File: src/rtl/hypercorex_csr_regfile.sv
// hypercorex_csr_regfile: host CSR front-end for the HDC core.
// Control/status registers, instruction write port and AM prediction FIFO.
module hypercorex_csr_regfile #(
    parameter int unsigned CsrDataWidth     = 32,
    parameter int unsigned CsrAddrWidth     = 32,
    parameter int unsigned InstAddrWidth    = 8,
    parameter int unsigned PredictWidth     = 8,
    parameter int unsigned PredictFifoDepth = 4
) (
    input  logic                     clk_i,
    input  logic                     rst_i,
    input  logic [CsrAddrWidth-1:0]  csr_req_addr_i,
    input  logic [CsrDataWidth-1:0]  csr_req_data_i,
    input  logic                     csr_req_write_i,
    input  logic                     csr_req_valid_i,
    output logic                     csr_req_ready_o,
    output logic [CsrDataWidth-1:0]  csr_rsp_data_o,
    output logic                     csr_rsp_valid_o,
    input  logic                     csr_rsp_ready_i,
    input  logic                     core_busy_i,
    input  logic [PredictWidth-1:0]  am_predict_i,
    input  logic                     am_predict_valid_i,
    input  logic [InstAddrWidth-1:0] inst_pc_i,
    input  logic [CsrDataWidth-1:0]  inst_at_addr_i,
    input  logic [CsrDataWidth-1:0]  observable_i,
    output logic                     start_o,
    output logic                     core_clr_o,
    output logic                     seq_test_o,
    output logic [1:0]               ima_mux_o,
    output logic                     imb_mux_o,
    output logic                     inst_write_mode_o,
    output logic                     inst_dbg_mode_o,
    output logic                     inst_clr_o,
    output logic                     inst_wr_en_o,
    output logic [InstAddrWidth-1:0] inst_wr_addr_o,
    output logic [CsrDataWidth-1:0]  inst_wr_data_o,
    output logic [InstAddrWidth-1:0] inst_rddbg_addr_o,
    output logic [1:0]               loop_mode_o,
    output logic [23:0]              loop_jump_addr_o,
    output logic [23:0]              loop_end_addr_o,
    output logic [23:0]              loop_count_o,
    output logic [CsrDataWidth-1:0]  slice_mode_o,
    output logic [CsrDataWidth-1:0]  slice_num_elem_o
);

    localparam int unsigned PtrW = $clog2(PredictFifoDepth);
    localparam int unsigned CntW = PtrW + 1;
    localparam logic [CntW-1:0] FifoFull = CntW'(PredictFifoDepth);

    logic                     rsp_valid_q, rsp_valid_d;
    logic [CsrDataWidth-1:0]  rsp_data_q, rsp_data_d;
    logic                     start_q, start_d;
    logic                     core_clr_q, core_clr_d;
    logic                     seq_test_q, seq_test_d;
    logic [1:0]               ima_mux_q, ima_mux_d;
    logic                     imb_mux_q, imb_mux_d;
    logic                     inst_wmode_q, inst_wmode_d;
    logic                     inst_dbg_q, inst_dbg_d;
    logic                     inst_clr_q, inst_clr_d;
    logic [InstAddrWidth-1:0] inst_addr_q, inst_addr_d;
    logic [CsrDataWidth-1:0]  inst_data_q, inst_data_d;
    logic                     inst_wr_en_q, inst_wr_en_d;
    logic [InstAddrWidth-1:0] inst_wr_addr_q, inst_wr_addr_d;
    logic [InstAddrWidth-1:0] dbg_addr_q, dbg_addr_d;
    logic [1:0]               loop_mode_q, loop_mode_d;
    logic [23:0]              loop_jump_q, loop_jump_d;
    logic [23:0]              loop_end_q, loop_end_d;
    logic [23:0]              loop_count_q, loop_count_d;
    logic [CsrDataWidth-1:0]  slice_mode_q, slice_mode_d;
    logic [CsrDataWidth-1:0]  slice_num_q, slice_num_d;

    logic [PredictWidth-1:0]  fifo_mem_q [PredictFifoDepth];
    logic [PredictWidth-1:0]  fifo_mem_d [PredictFifoDepth];
    logic [PtrW-1:0]          fifo_rptr_q, fifo_rptr_d;
    logic [PtrW-1:0]          fifo_wptr_q, fifo_wptr_d;
    logic [CntW-1:0]          fifo_cnt_q, fifo_cnt_d;
    logic                     fifo_ovf_q, fifo_ovf_d;

    logic                     req_fire;
    logic                     req_wr;
    logic                     req_rd;
    logic                     addr_hit;
    logic [3:0]               req_idx;
    logic [15:0]              wr_hit;
    logic [CsrDataWidth-1:0]  rd_data;
    logic [PredictWidth-1:0]  fifo_head;
    logic                     fifo_empty;
    logic                     fifo_full;
    logic                     fifo_pop;
    logic                     fifo_push;
    logic                     fifo_drop;
    logic                     fifo_clr;

    assign csr_req_ready_o = !rsp_valid_q || csr_rsp_ready_i;
    assign req_fire  = csr_req_valid_i && csr_req_ready_o;
    assign addr_hit  = (csr_req_addr_i < CsrAddrWidth'(16));
    assign req_idx   = csr_req_addr_i[3:0];
    assign req_wr    = req_fire && csr_req_write_i && addr_hit;
    assign req_rd    = req_fire && !csr_req_write_i && addr_hit;
    assign wr_hit    = req_wr ? (16'd1 << req_idx) : 16'd0;

    assign fifo_head  = fifo_mem_q[fifo_rptr_q];
    assign fifo_empty = (fifo_cnt_q == '0);
    assign fifo_full  = (fifo_cnt_q == FifoFull);
    assign fifo_pop   = req_rd && (req_idx == 4'd2) && !fifo_empty;
    assign fifo_push  = am_predict_valid_i && (!fifo_full || fifo_pop);
    assign fifo_drop  = am_predict_valid_i && fifo_full && !fifo_pop;
    assign fifo_clr   = wr_hit[0] && csr_req_data_i[6];

    // Read data mux, sampled in the accept cycle.
    always_comb begin
        rd_data = '0;
        unique case (req_idx)
            4'd0: begin
                rd_data[1]   = core_busy_i;
                rd_data[2]   = seq_test_q;
                rd_data[4:3] = ima_mux_q;
                rd_data[5]   = imb_mux_q;
            end
            4'd1: rd_data[CntW-1:0] = fifo_cnt_q;
            4'd2: begin
                if (!fifo_empty) begin
                    rd_data[PredictWidth-1:0] = fifo_head;
                end
                rd_data[8] = !fifo_empty;
                rd_data[9] = fifo_ovf_q;
            end
            4'd3: begin
                rd_data[0] = inst_wmode_q;
                rd_data[1] = inst_dbg_q;
            end
            4'd4: rd_data[InstAddrWidth-1:0] = inst_addr_q;
            4'd5: rd_data = inst_data_q;
            4'd6: rd_data[InstAddrWidth-1:0] = dbg_addr_q;
            4'd7: rd_data[InstAddrWidth-1:0] = inst_pc_i;
            4'd8: rd_data = inst_at_addr_i;
            4'd9: rd_data[1:0] = loop_mode_q;
            4'd10: rd_data[23:0] = loop_jump_q;
            4'd11: rd_data[23:0] = loop_end_q;
            4'd12: rd_data[23:0] = loop_count_q;
            4'd13: rd_data = slice_mode_q;
            4'd14: rd_data = slice_num_q;
            default: rd_data = observable_i;
        endcase
        if (!addr_hit) begin
            rd_data = '0;
        end
    end

    // Response register: load on accept, hold until the host consumes it.
    always_comb begin
        rsp_valid_d = rsp_valid_q;
        rsp_data_d  = rsp_data_q;
        if (req_fire) begin
            rsp_valid_d = 1'b1;
            rsp_data_d  = csr_req_write_i ? '0 : rd_data;
        end else if (csr_rsp_ready_i) begin
            rsp_valid_d = 1'b0;
        end
    end

    // Control registers, pulses and the auto-incrementing write port.
    always_comb begin
        start_d        = wr_hit[0] && csr_req_data_i[0] && !core_busy_i;
        core_clr_d     = fifo_clr;
        seq_test_d     = seq_test_q;
        ima_mux_d      = ima_mux_q;
        imb_mux_d      = imb_mux_q;
        inst_wmode_d   = inst_wmode_q;
        inst_dbg_d     = inst_dbg_q;
        inst_clr_d     = wr_hit[3] && csr_req_data_i[2];
        inst_addr_d    = inst_addr_q;
        inst_data_d    = inst_data_q;
        inst_wr_en_d   = wr_hit[5] && inst_wmode_q;
        inst_wr_addr_d = inst_wr_addr_q;
        dbg_addr_d     = dbg_addr_q;
        loop_mode_d    = loop_mode_q;
        loop_jump_d    = loop_jump_q;
        loop_end_d     = loop_end_q;
        loop_count_d   = loop_count_q;
        slice_mode_d   = slice_mode_q;
        slice_num_d    = slice_num_q;
        if (wr_hit[0]) begin
            seq_test_d = csr_req_data_i[2];
            ima_mux_d  = csr_req_data_i[4:3];
            imb_mux_d  = csr_req_data_i[5];
        end
        if (wr_hit[3]) begin
            inst_wmode_d = csr_req_data_i[0];
            inst_dbg_d   = csr_req_data_i[1];
        end
        if (wr_hit[4]) begin
            inst_addr_d = csr_req_data_i[InstAddrWidth-1:0];
        end
        if (wr_hit[5]) begin
            inst_data_d = csr_req_data_i;
            if (inst_wmode_q) begin
                inst_wr_addr_d = inst_addr_q;
                inst_addr_d    = inst_addr_q + InstAddrWidth'(1);
            end
        end
        if (wr_hit[6]) begin
            dbg_addr_d = csr_req_data_i[InstAddrWidth-1:0];
        end
        if (wr_hit[9]) begin
            loop_mode_d = csr_req_data_i[1:0];
        end
        if (wr_hit[10]) begin
            loop_jump_d = csr_req_data_i[23:0];
        end
        if (wr_hit[11]) begin
            loop_end_d = csr_req_data_i[23:0];
        end
        if (wr_hit[12]) begin
            loop_count_d = csr_req_data_i[23:0];
        end
        if (wr_hit[13]) begin
            slice_mode_d = csr_req_data_i;
        end
        if (wr_hit[14]) begin
            slice_num_d = csr_req_data_i;
        end
    end

    // Prediction FIFO: a pop frees a slot for a same-cycle push; clear wins.
    always_comb begin
        fifo_mem_d  = fifo_mem_q;
        fifo_rptr_d = fifo_rptr_q;
        fifo_wptr_d = fifo_wptr_q;
        fifo_cnt_d  = fifo_cnt_q;
        fifo_ovf_d  = fifo_ovf_q;
        if (fifo_push) begin
            fifo_mem_d[fifo_wptr_q] = am_predict_i;
            fifo_wptr_d = fifo_wptr_q + PtrW'(1);
        end
        if (fifo_pop) begin
            fifo_rptr_d = fifo_rptr_q + PtrW'(1);
        end
        if (fifo_push && !fifo_pop) begin
            fifo_cnt_d = fifo_cnt_q + CntW'(1);
        end else if (fifo_pop && !fifo_push) begin
            fifo_cnt_d = fifo_cnt_q - CntW'(1);
        end
        if (fifo_drop) begin
            fifo_ovf_d = 1'b1;
        end
        if (fifo_clr) begin
            fifo_rptr_d = '0;
            fifo_wptr_d = '0;
            fifo_cnt_d  = '0;
            fifo_ovf_d  = 1'b0;
        end
    end

    // State registers with synchronous reset.
    always_ff @(posedge clk_i) begin
        if (rst_i) begin
            rsp_valid_q    <= 1'b0;
            rsp_data_q     <= '0;
            start_q        <= 1'b0;
            core_clr_q     <= 1'b0;
            seq_test_q     <= 1'b0;
            ima_mux_q      <= '0;
            imb_mux_q      <= 1'b0;
            inst_wmode_q   <= 1'b0;
            inst_dbg_q     <= 1'b0;
            inst_clr_q     <= 1'b0;
            inst_addr_q    <= '0;
            inst_data_q    <= '0;
            inst_wr_en_q   <= 1'b0;
            inst_wr_addr_q <= '0;
            dbg_addr_q     <= '0;
            loop_mode_q    <= '0;
            loop_jump_q    <= '0;
            loop_end_q     <= '0;
            loop_count_q   <= '0;
            slice_mode_q   <= '0;
            slice_num_q    <= '0;
            fifo_mem_q     <= '{default: '0};
            fifo_rptr_q    <= '0;
            fifo_wptr_q    <= '0;
            fifo_cnt_q     <= '0;
            fifo_ovf_q     <= 1'b0;
        end else begin
            rsp_valid_q    <= rsp_valid_d;
            rsp_data_q     <= rsp_data_d;
            start_q        <= start_d;
            core_clr_q     <= core_clr_d;
            seq_test_q     <= seq_test_d;
            ima_mux_q      <= ima_mux_d;
            imb_mux_q      <= imb_mux_d;
            inst_wmode_q   <= inst_wmode_d;
            inst_dbg_q     <= inst_dbg_d;
            inst_clr_q     <= inst_clr_d;
            inst_addr_q    <= inst_addr_d;
            inst_data_q    <= inst_data_d;
            inst_wr_en_q   <= inst_wr_en_d;
            inst_wr_addr_q <= inst_wr_addr_d;
            dbg_addr_q     <= dbg_addr_d;
            loop_mode_q    <= loop_mode_d;
            loop_jump_q    <= loop_jump_d;
            loop_end_q     <= loop_end_d;
            loop_count_q   <= loop_count_d;
            slice_mode_q   <= slice_mode_d;
            slice_num_q    <= slice_num_d;
            fifo_mem_q     <= fifo_mem_d;
            fifo_rptr_q    <= fifo_rptr_d;
            fifo_wptr_q    <= fifo_wptr_d;
            fifo_cnt_q     <= fifo_cnt_d;
            fifo_ovf_q     <= fifo_ovf_d;
        end
    end

    assign csr_rsp_valid_o   = rsp_valid_q;
    assign csr_rsp_data_o    = rsp_data_q;
    assign start_o           = start_q;
    assign core_clr_o        = core_clr_q;
    assign seq_test_o        = seq_test_q;
    assign ima_mux_o         = ima_mux_q;
    assign imb_mux_o         = imb_mux_q;
    assign inst_write_mode_o = inst_wmode_q;
    assign inst_dbg_mode_o   = inst_dbg_q;
    assign inst_clr_o        = inst_clr_q;
    assign inst_wr_en_o      = inst_wr_en_q;
    assign inst_wr_addr_o    = inst_wr_addr_q;
    assign inst_wr_data_o    = inst_data_q;
    assign inst_rddbg_addr_o = dbg_addr_q;
    assign loop_mode_o       = loop_mode_q;
    assign loop_jump_addr_o  = loop_jump_q;
    assign loop_end_addr_o   = loop_end_q;
    assign loop_count_o      = loop_count_q;
    assign slice_mode_o      = slice_mode_q;
    assign slice_num_elem_o  = slice_num_q;

endmodule

File: config.mk
export PLATFORM = asap7
export DESIGN_NAME = hypercorex_csr_regfile
export DESIGN_NICKNAME = d
export VERILOG_FILES = /design/src/rtl/hypercorex_csr_regfile.sv
export SDC_FILE = /design/constraint.sdc
export NUM_CORES = 1
export LEC_CHECK = 0
export BUFFER_PORTS_ARGS = -buffer_cell BUFx2_ASAP7_75t_R
export CORE_MARGIN = 1
export CORE_UTILIZATION = 57
export CORNER = BC
export CTS_BUF_LIST = BUFx4_ASAP7_75t_R BUFx8_ASAP7_75t_R BUFx16f_ASAP7_75t_R
export DETAILED_ROUTE_END_ITERATION = 6
export HOLD_SLACK_MARGIN = 5.0
export PLACE_DENSITY = 0.85
export SYNTH_ARGS = -nofsm -noshare
export SYNTH_HDL_FRONTEND = slang
export SYNTH_SLANG_ARGS = --single-unit
File: constraint.sdc
# times in ps, capacitances in fF
create_clock -name clk_i -period 320 [get_ports clk_i]
set_input_delay 32 -clock clk_i [delete_from_list [all_inputs] [get_ports clk_i]]
set_output_delay 32 -clock clk_i [all_outputs]
set_load 1 [all_outputs]
==> flow_results.org, run 1 <==
** Clocking
- The clock passes through at most 3 buffers.
- Buffer count from post-CTS setup fixing :: 0
- Clock slew seen by the registers of the worst setup and hold paths :: 13 ps
- TritonCTS sink count :: 277
- In this run, post-CTS repair resized a total of 0 instances.
- TritonCTS clock tree :: built
- The clock reaches the later pin of the worst-skew pair after 79 ps.
- In this run the clock root is driven by a BUFx4.
- CTS built an H-tree with a depth of 1.
- In this run, CTS created clock tree buffers numbering 31.

** Route
- WL final :: 6.20 mm
- For this run, the detailed router's first-pass iteration total came to 4.
- Number of vias in the routed layout :: 18600
- Routed length per placed instance :: 2.65 um
- In the routed layout, each cell is associated on average with a via count of 7.95.
- Once detail routing completed, the nets flagged for antenna violations numbered 0.
- In this run, the number of DRC markers left after iteration 0 of detailed routing was 534.
- Post-route DRC violation count :: 0

** Power and ir drop
- Net switching fraction of the power :: 0.233
- Total power divided by cell area :: 10600 mW/mm^2
- Gate power share :: 0.094
- Share of total power in the clock network :: 0.409
- Internal power comes to 2.05 mW.
- Maximum VDD drop :: 0.00486 V
- Leakage :: 171 nW
- Register share of total power :: 0.496
- Summed over all nets, the switching power comes to 625 uW.

** Placement
- Global placer's final weighted congestion :: 0.617
- Once detailed placement completed, the half-perimeter wirelength came to 4.27 mm.
- Buffers placed on the I/O ports in this run total 380.

** Floorplanning
- Die X :: 20.9 um
- Die Y :: 20.9 um
- The floorplan step defined a die boundary enclosing 437 um^2.
- Row cnt :: 69
- Area of the core region :: 351 um^2
- Initial core utilization :: 0.580
- Number of top-level pins :: 381

** Setup path
- For the worst setup path, the data arrival time is 377 ps.
- Endpoint class of the critical path :: flip-flop
- The worst setup path is launched from a flip-flop.
- Of all nets on the critical path, the largest fanout is 64.
- Data on the critical path is required at its endpoint by 390 ps.
- Class of the most critical setup path :: flip-flop to flip-flop

** Run status
- The run finished with clean final reports.

** STA
- Setup repair after global routing left no endpoint under its margin.
- Worst max-slew margin expressed relative to the limit :: 0.413
- Final Cycle Share :: 0.959
- The tightest hold path in the finished design has a slack of 6.34 ps.
- Achievable Freq :: 3260 MHz
- The worst path needs 307 ps of the cycle, external delays included.
- Setup violations remaining at the end of the flow were counted as 0.
- Setup TNS :: 0 ps
- For the pin with the worst max-slew slack, the measured transition is 188 ps.
- Clk_skew :: 6.82 ps
- The final hold violation count is 0.
- The max-slew violation total from the final report came to 0.

** Min path
- The min-delay analysis places its worst path in the category primary input to flip-flop.

** Layout
- Once layout is complete, the utilization of the core stands at 0.723.
- 0 antenna diodes ended up in the layout.
- Number of nets in the final layout :: 2328
- Fraction of layout instances using a drive strength above 1 :: 0.508
- Area grow syn2layout :: 24.6%

** Synthesis
- Number of warning messages in the yosys log :: 1
- The number of nets in the synthesized netlist is 1763.
- Dominant register cell in the synthesized netlist :: DFFHQNx1
- Of the post-synthesis cell area, the dominant cell type holds 0.397.
- Register bit total from synthesis :: 277
- Sorting the synthesized cells by area gives the leading types as DFFHQNx1 (40%), OA211x2 (14%), NAND2x1 (9.8%).
- Of the synthesized area, sequential elements account for 0.397.
- Post-synth ARST share :: 0
- Synthesized instance count :: 1612
- Post-Syn Area :: 204 um^2
- Cell type with the largest total area after synthesis :: DFFHQNx1
- Counting distinct cell types in the post-synthesis netlist gives 36.
- After synthesis, the mean cell area works out to 0.126 um^2.

** Global route
- The first global-routing pass estimated 9.13 mm of wire.
- Entering global routing, the biggest net connects 98 pins.
- The via count of the first global-routing pass was 16900.
- Global-route total usage across every layer :: 0.164
- For this run the aggregate overflow at the end of global routing stands at 0.

** Job
- The tool flagged a number of max-cap violations equal to 0.
[metal layers]
metal,track usage,routed length (um),up-vias
M2,0.362,1930,9675
M4,0.0501,1020,322
M5,0.0490,306,4
M1,-,-,6669
M7,0,0,-
M3,0.335,2930,1898
M6,0.00519,7,0
[worst paths after layout]
check | slack (ps) | start | end | cells past startpoint
max | 13 | csr_rsp_valid_o | slice_mode_o[8] | 7
min | 6 | csr_req_data_i[3] | inst_addr_q[3] | 6
max reg2reg | 13 | csr_rsp_valid_o | slice_mode_o[8] | 7
min reg2reg | 48 | fifo_ovf_q | fifo_ovf_q | 2
[sequential cells by signal, summed over array words and instances, names as in the netlist, 2 cells and up]
name,count
inst_wr_data_o,32
inst_wr_addr_o,8
fifo_mem_q,32
fifo_rptr_q,2
fifo_cnt_q,3
ima_mux_o,2
slice_num_elem_o,32
fifo_wptr_q,2
loop_end_addr_o,24
loop_count_o,24
slice_mode_o,32
inst_rddbg_addr_o,8
loop_mode_o,2
inst_addr_q,8
csr_rsp_data_o,32
loop_jump_addr_o,24
[placed cells by master, fill, tap and decap left out, types with 21 or more instances in the layout]
cell      instances
OR4x1            25
AND2x2           39
OAI21x1          23
AO21x1           42
BUFx8            37
INVx1           289
OR3x1            28
AND4x1           23
OA211x2         250
OA22x2           22
NOR2x1           21
OA222x2          22
DFFHQNx1        277
NAND2x1         229
BUFx2           626
OA21x2           40
OAI22x1          47
BUFx3            29
[metrics by stage]
stage	instance area, um^2	setup WS (ps)	instances	power (mW)
after detailed placement	228	34.1	2036	1.57
after global routing	254	18.6	2336	2.72
after floorplan	204	90.1	1612	1.50
final	254	13.0	2336	2.68
after CTS	254	48.9	2332	2.66
after global placement	228	38.8	2036	1.56
[power groups by stage]
| stage | clock network [mW] | registers [mW] | logic [mW] |
|---|---|---|---|
| finish | 1.10 | 1.33 | 0.253 |
| global route | 1.13 | 1.33 | 0.260 |
| CTS | 1.09 | 1.33 | 0.246 |
| detailed placement | 0 | 1.37 | 0.193 |
| global placement | 0 | 1.37 | 0.191 |
| floorplan | 0 | 1.37 | 0.125 |
[critical path, stage by stage (launching register included)]
cell and delay, ps:
DFFHQNx1 47, OA21x2 24, NAND2x1 8, OR5x1 47
OR2x2 23, BUFx6f 22, OA211x2 53, BUFx2 15
[layout make-up]
cell class                      count  area [um^2]
Multi-Input combinational cell    910         97.8
Fill cell                        1637         97.3
Sequential cell                   277         80.8
Timing Repair Buffer              667         50.2
Inverter                          290         12.7
Clock buffer                       48         7.60
Tap cell                          138         4.02
Clock inverter                      6        0.627
[logic make-up after synthesis]
| kind of cell | count (synthesis) | synth area share |
|---|---|---|
| simple gates | 415 | 0.186 |
| compound gates | 495 | 0.294 |
| flops | 277 | 0.397 |
| buf+inv | 425 | 0.123 |
[timing repair]
item                                    4_1_cts  5_1_grt
endpoints found under the hold margin       268        4
hold buffers                                242        4
endpoints found under the setup margin        0        0
[cells in the mapped netlist (all sizes together), types with 9 or more instances]
master  instances
NAND2         229
BUF           135
OAI21          23
AND2           39
NOR2           21
AO21           42
OA222          22
OR3            28
DFFHQN        277
AND4           23
AND3           14
OA21           40
AOI21          16
OR4            25
AO32            9
OR2            19
OA22           22
OA211         250
AOI22           9
INV           290
OAI22          47
(Power assumes the default switching activity.)
==> inputs of run 2 (changes only) <==
- CORE_UTILIZATION: 57 -> 55
- PLACE_DENSITY: 0.85 -> 0.82
==> run 2 against run 1 <==
  * Sequential power about the same
  * Core utilization down 2.4 points
  * Cell count down 0.21%
  * Design area down 0.29%
  * Combinational power down 2%
  * Clock skew down 0.46 ps
  * Critical path type unchanged
  * Critical endpoint is now inst_wr_data_o[8]
  * Largest cell class unchanged
  * Highest routed layer is now M5
==> flow_results.org, run 2 (synthesized netlist as in run 1, its figures left out) <==
** STA
- The actual transition at the worst max-transition pin was 165 ps (-22.7 ps).
- Achievable Freq :: 3580 MHz (+10%)
- Worst max-slew margin expressed relative to the limit :: 0.484 (+0.0710)
- Hold violation count in the final report :: 0 (unchanged)
- Number of endpoints failing setup at the final stage :: 0 (unchanged)
- Min Hold Slack :: 6.91 ps (+0.563 ps)
- The post-route clock period utilization was 0.872 (-0.0869).
- Final number of max-transition violations :: 0 (unchanged)
- The final setup slack of the worst path was 40.8 ps (+27.8 ps).
- Setup repair after global routing missed its margin :: no
- Clk_skew :: 6.36 ps (-0.458 ps)
- The total negative slack for setup checks was 0 ps (unchanged).
- The minimum clock period after layout was 279 ps (-27.8 ps).

** Clocking
- Buffer count from post-CTS setup fixing :: 0 (unchanged)
- The level count of the clock H-tree is 1 (unchanged).
- The CTS sink count is 277 (unchanged).
- The tree is rooted in a BUFx4.
- Number of buffers added by the clock tree synthesis step :: 31 (unchanged)
- The post-cts resize count is 0 (unchanged).
- TritonCTS clock tree :: built
- Clock slew seen by the registers of the worst setup and hold paths :: 13 ps (about the same)
- Maximum root-to-sink buffer count :: 3 (unchanged)
- Clock latency at the later pin of the worst-skew pair :: 79 ps (about the same)

** Route
- The post-detailed-route via-to-cell ratio is 7.79 (-2.0%).
- The number of remaining DRC errors is 0 (unchanged).
- The M4 layer wire length in the routed design was 1.00 mm (-2.1%).
- The wire length on M2 was 1.98 mm (+2.5%).
- The number of DRC violations after detailed-routing iteration 0 was 437 (-18%).
- The M3 wire length came to 2.91 mm (-0.58%).
- Routed length per placed instance :: 2.65 um (about the same)
- Detailed-router iteration count before antenna repair :: 4 (unchanged)
- The total via count after detailed routing was 18200 (-2.2%).
- Number of nets with antenna violations after routing :: 0 (unchanged)
- The total length of routed wires is 6.18 mm (-0.31%).

** Setup path
- Register-to-Register Setup Slack :: 41 ps (+28 ps)
- Endpoint class of the critical path :: flip-flop
- The critical path data arrival time was 346 ps (-30 ps).
- Worst reg2reg path startpoint :: csr_rsp_valid_o
- The endpoint identified for the worst register-to-register timing path is inst_wr_data_o[8].
- The data required time of the worst path is 387 ps (-2 ps).
- The logic depth of the worst register-to-register path was 8 (+1).
- Class of the most critical setup path :: flip-flop to flip-flop
- The biggest fanout along the worst timing path was 36 (-44%).
- The worst setup path is launched from a flip-flop.

** Floorplanning
- The effective utilization at floorplan was 0.562 (-0.0179).
- Area of the core region :: 362 um^2 (+3.2%)
- Die X :: 21.2 um (+1.6%)
- The floorplan die height was 21.2 um (+1.6%).
- Die area :: 451 um^2 (+3.3%)
- Row cnt :: 70 (+1.4%)
- Number of top-level pins :: 381 (unchanged)

** Layout
- Most frequent cells in the layout :: BUFx2 (622), INVx1 (289), DFFHQNx1 (277), OA211x2 (250), NAND2x1 (229)
- Number of nets in the final layout :: 2321 (-0.30%)
- Antenna Diode Count :: 0 (unchanged)
- Area grow syn2layout :: 24.3%
- The total of fill cells in the finished design was 1771 (+8.2%).
- The area of all placed cells without fillers is 253 um^2 (-0.29%).
- Fraction of layout instances using a drive strength above 1 :: 0.506 (-0.00157)
- The library cell used most frequently in the layout, excluding fill and tap cells, is BUFx2.

** Min path
- The worst hold path terminates at csr_rsp_data_o[3].
- Worst min-delay path class :: primary input to flip-flop
- Hold Path Stages :: 5 (-1)
- Worst Min Path Start :: observable_i[3]

** Power and ir drop
- The combinational power share was 0.093 (about the same).
- Power after layout :: 2.67 mW (-0.46%)
- The internal power is 2.06 mW (+0.40%).
- The power per unit of standard cell area came to 10500 mW/mm^2 (-0.17%).
- Leakage :: 171 nW (-0.16%)
- Register share of total power :: 0.499 (+0.003)
- Maximum VDD drop :: 0.00361 V (-26%)
- The net switching share of the total power is 0.227 (-0.00662).
- The power share of the clock group came to 0.408 (about the same).
- Net switching power :: 604 uW (-3.3%)

** Placement
- The worst setup slack after placement is 36.9 ps (+2.81 ps).
- Total placed instance area :: 227 um^2 (about the same)
- HPWL reported at the end of detailed placement :: 4.31 mm (+1.0%)
- Global placer's final weighted congestion :: 0.598 (-3.0%)
- The number of buffers inserted by port buffering came to 380 (unchanged).

** Global route
- Vias in the first global route :: 16700 (-1.4%)
- Global-route total usage across every layer :: 0.158 (-0.00603)
- First-pass GRT wire length :: 9.12 mm (about the same)
- The maximum number of pins on one net before global-route repair is 124 (+27%).
- Leftover overflow at the end of global routing :: 0 (unchanged)

** Job
- The number of max-cap violations came to 0 (unchanged).

** Run status
- The flow ran to the end, and the final reports show no timing, DRC or antenna violations.
run 2: cell types whose count changed in the layout (fill, tap and decap cells not counted), sizes merged:
cell / change
BUF: -3
INV: -3
CKINVDC: -1
run 2: through the flow:
step,instances,utilization
detailed placement,2035,0.628
global route,2331,0.698
CTS,2329,0.698
global placement,2035,0.628
finish,2331,0.698
floorplan,1612,-
run 2: cell type report:
| cell class | instances | area, um^2 | area share |
|---|---|---|---|
| Clock inverter | 2 | 0.131 | 0.000519 |
| Inverter | 290 | 12.7 | 0.0502 |
| Clock buffer | 52 | 7.86 | 0.0311 |
| Tap cell | 140 | 4.08 | 0.0161 |
| Timing Repair Buffer | 660 | 49.7 | 0.196 |
| Sequential cell | 277 | 80.8 | 0.319 |
| Multi-Input combinational cell | 910 | 97.8 | 0.387 |
run 2: critical path, stage by stage (launching register included):
cell      delay, ps
DFFHQNx1         46
OA21x2           24
NAND2x1           8
OR5x1            52
OR2x2            25
BUFx3            29
NAND2x1          20
OA211x2          22
BUFx2            13
run 2: worst max path at each step:
stage	start	to	slack, ps
final	csr_rsp_valid_o	inst_wr_data_o[8]	41
after global routing	csr_rsp_valid_o	inst_wr_data_o[8]	40
after CTS	csr_rsp_valid_o	inst_wr_data_o[10]	57
after detailed placement	csr_req_addr_i[2]	fifo_mem_q[18]	37
after global placement	csr_req_addr_i[2]	fifo_mem_q[19]	40
after floorplan	csr_req_addr_i[5]	inst_wr_data_o[10]	90
run 2: timing repair:
item                       in CTS  in global routing
setup endpoints to repair       0                  0
hold buffers                  240                  2
hold endpoints to repair      267                  2
run 2: routing by layer:
layer / vias to the layer above / global-route usage / share of wire
M1: 6655 / - / -
M2: 9426 / 0.345 / 0.32
M3: 1787 / 0.319 / 0.47
M4: 294 / 0.0624 / 0.16
M5: 0 / 0.0439 / 0.046
M6: 0 / 0 / 0
M7: - / 0 / 0
run 2: power by group through the flow:
| stage | clock network [mW] | registers (mW) | logic, mW |
|---|---|---|---|
| finish | 1.09 | 1.33 | 0.249 |
| floorplan | 0 | 1.37 | 0.125 |
| detailed placement | 0 | 1.37 | 0.191 |
| global route | 1.13 | 1.33 | 0.256 |
| global placement | 0 | 1.37 | 0.189 |
| CTS | 1.08 | 1.33 | 0.243 |
==> inputs of run 3 (changes only) <==
--- a/config.mk
+++ b/config.mk
@@ -8,10 +8,10 @@
 export BUFFER_PORTS_ARGS = -buffer_cell BUFx2_ASAP7_75t_R
 export CORE_MARGIN = 1
-export CORE_UTILIZATION = 55
+export CORE_UTILIZATION = 50
 export CORNER = BC
 export CTS_BUF_LIST = BUFx4_ASAP7_75t_R BUFx8_ASAP7_75t_R BUFx16f_ASAP7_75t_R
 export DETAILED_ROUTE_END_ITERATION = 6
 export HOLD_SLACK_MARGIN = 5.0
-export PLACE_DENSITY = 0.82
+export PLACE_DENSITY = 0.79
 export SYNTH_ARGS = -nofsm -noshare
 export SYNTH_HDL_FRONTEND = slang
==> constraint.sdc (replaced) <==
# times in ps, capacitances in fF
create_clock -name clk_i -period 230 [get_ports clk_i]
set_input_delay 34.5 -clock clk_i [delete_from_list [all_inputs] [get_ports clk_i]]
set_output_delay 34.5 -clock clk_i [all_outputs]
set_load 1 [all_outputs]
==> run 3 against run 2 <==
  * Die area increased by 9.0%
  * Critical path depth unchanged
  * Design area rose by 1.1%
  * Critical endpoint is now fifo_cnt_q[0]
==> flow_results.org, run 3 (synthesized netlist as in run 1, its figures left out) <==
** Global route
- The remaining global-route overflow came to 0 (unchanged).
- The global-route wire length before repair came to 9.13 mm (about the same).
- Largest net degree at the start of global routing :: 51 (-59%)
- The via count of the first global-routing pass was 16600 (-0.50%).
- The all-layer global routing usage is 0.149 (-0.00867).

** Layout
- Combined area of the multi-input logic cells :: 98.0 um^2 (+0.12%)
- Area grow syn2layout :: 25.6%
- The library cell used most frequently in the layout, excluding fill and tap cells, is BUFx2.
- The sequential standard cell area came to 80.8 um^2 (unchanged).
- Number of fill cells :: 2002 (+13%)
- The number of antenna cells inserted came to 0 (unchanged).
- Number of nets in the final layout :: 2314 (-0.30%)
- In the layout the commonest cells are BUFx2 (520), INVx1 (289), DFFHQNx1 (277), OA211x2 (250), NAND2x1 (228).
- The area of all placed cells without fillers was 256 um^2 (+1.1%).
- The ratio of cells with drive above 1 in the final layout was 0.505 (-0.000889).

** Setup path
- STA classifies the critical path startpoint as a flip-flop.
- The critical path is of the flip-flop to flip-flop type.
- Highest fanout seen on the critical path :: 6 (-83%)
- The startpoint identified for the worst register-to-register timing path is csr_rsp_valid_o.
- The logic depth of the worst register-to-register path came to 8 (unchanged).
- The worst register-to-register path ends at fifo_cnt_q[0].
- The register-to-register setup slack is 6 ps (-35 ps).
- The data required time of the worst path is 293 ps (-95 ps).
- The critical path data arrival time came to 286 ps (-60 ps).
- STA classifies the critical path endpoint as a flip-flop.
- The most critical setup path has its startpoint at csr_rsp_valid_o.
- The most critical setup path has its endpoint at fifo_cnt_q[0].

** Clocking
- The total setup buffers inserted after CTS came to 0 (unchanged).
- TritonCTS built the clock tree.
- TritonCTS sink count :: 277 (unchanged)
- The maximum buffer depth of the clock tree is 3 (unchanged).
- The number of buffers created by CTS was 34 (+9.7%).
- Buffer cell driving the clock tree root :: BUFx4
- The level count of the clock H-tree is 2 (+1).
- The latest clock arrival within the worst-skew pair came to 72 ps (-7 ps).
- Clock slew seen by the registers of the worst setup and hold paths :: 11 ps (-2 ps)

** Floorplanning
- The floorplan die height was 22.2 um (+4.4%).
- Die area :: 492 um^2 (+9.0%)
- Number of top-level pins :: 381 (unchanged)
- The area of the core was 402 um^2 (+11%).
- Initial core utilization :: 0.506 (-0.0560)
- The site row count was 74 (+5.7%).
- Die X :: 22.2 um (+4.4%)

** Route
- The total length of routed wires is 6.24 mm (+1.0%).
- Drt via density :: 7.72 (-0.86%)
- The detailed-routing iteration count for the pre-antenna-repair pass came to 4 (unchanged).
- The average wire per standard cell is 2.68 um (+1.1%).
- The remaining number of nets flagged by the antenna check after routing came to 0 (unchanged).
- The number of remaining DRC errors was 0 (unchanged).
- Iter 0 DRT Violations :: 485 (+11%)
- The total via count after detailed routing is 18000 (-0.95%).

** Placement
- The global placer's final weighted congestion is 0.591 (-1.2%).
- The final HPWL from detailed placement came to 4.58 mm (+6.1%).
- Total placed instance area :: 238 um^2 (+4.5%)
- PortBufs :: 380 (unchanged)

** STA
- Minimum clock period :: 224 ps (-55.5 ps)
- Final Cycle Share :: 0.973 (+0.100)
- Number of endpoints failing setup at the final stage :: 0 (unchanged)
- The fmax is 4470 MHz (+25%).
- Hold violation count in the final report :: 0 (unchanged)
- Clk_skew :: 5.19 ps (-1.17 ps)
- The total negative slack for setup checks is 0 ps (unchanged).
- The worst slew margin relative to its limit was 0.722 (+0.239).
- Min Hold Slack :: 9.97 ps (+3.06 ps)
- Least-Margin Pin Slew :: 88.9 ps (-76.3 ps)
- Setup repair after global routing missed its margin :: no
- The max-slew violation total from the final report is 0 (unchanged).

** Run status
- The run finished with clean final reports.

** Power and ir drop
- Leakage :: 180 nW (+5.3%)
- Maximum VDD drop :: 0.00607 V (+68%)
- The power per unit of standard cell area is 14400 mW/mm^2 (+37%).

** Min path
- The tightest min-delay check is of the primary input to flip-flop type.
- The count of cells along the worst hold path was 4 (-1).

** Job
- Max-cap violations :: 0 (unchanged)
[run 3: cell types whose count changed in the layout (fill, tap and decap cells not counted), sizes merged]
cell | before | now
INV | 292 | 296
BUF | 712 | 698
[run 3: through the flow]
stage	setup WS (ps)	util	instances	power, mW
after floorplan	-0.739	-	1612	2.08
after global placement	-23.6	0.591	2135	2.20
after detailed placement	-24.2	0.591	2135	2.20
after CTS	4.26	0.635	2328	3.69
after global routing	0.968	0.636	2329	3.77
final	6.29	0.636	2329	3.70
[run 3: layer usage]
layer	track usage	share of wire	wire length, um
M2	0.336	0.33	2080
M3	0.292	0.46	2880
M4	0.0508	0.15	952
M5	0.0492	0.051	320
M6	0.00577	0.0013	8
M7	0	0	0
[run 3: worst min-delay path by stage]
stage | slack [ps] | end | startpoint
after floorplan | 36 | csr_rsp_valid_o | csr_req_valid_i
after CTS | 5 | loop_count_o[4] | csr_req_data_i[4]
after global placement | 43 | csr_rsp_data_o[2] | csr_rsp_data_o[2]
final | 10 | fifo_mem_q[11] | am_predict_i[3]
after global routing | 5 | inst_rddbg_addr_o[1] | csr_req_data_i[1]
after detailed placement | 44 | csr_rsp_data_o[2] | csr_rsp_data_o[2]
[run 3: area by class of cell]
class / count / area share
Clock buffer: 48 / 0.0291
Clock inverter: 6 / 0.00160
Inverter: 290 / 0.0497
Multi-Input combinational cell: 910 / 0.383
Sequential cell: 277 / 0.316
Tap cell: 148 / 0.0169
Timing Repair Buffer: 650 / 0.204
[run 3: report_power, final]
part | total, mW | internal, mW | switching (mW) | leakage, nW
logic | 0.353 | 0.172 | 0.181 | 128
clock network | 1.49 | 0.826 | 0.666 | 6.58
registers | 1.85 | 1.84 | 0.0120 | 45.7
[run 3: timing repair]
item / in CTS / in global routing
hold buffers: 139 / 1
endpoints found under the setup margin: 0 / 23
endpoints found under the hold margin: 262 / 3
gates resized for setup: 0 / 3
[run 3: worst max-delay path: stages, from the launching register on]
cell      delay (ps)
DFFHQNx1          39
BUFx3             16
OAI21x1            8
OR4x1             30
OR4x2             40
BUFx3             22
OA211x2           28
OR3x1             22
AOI21x1            9
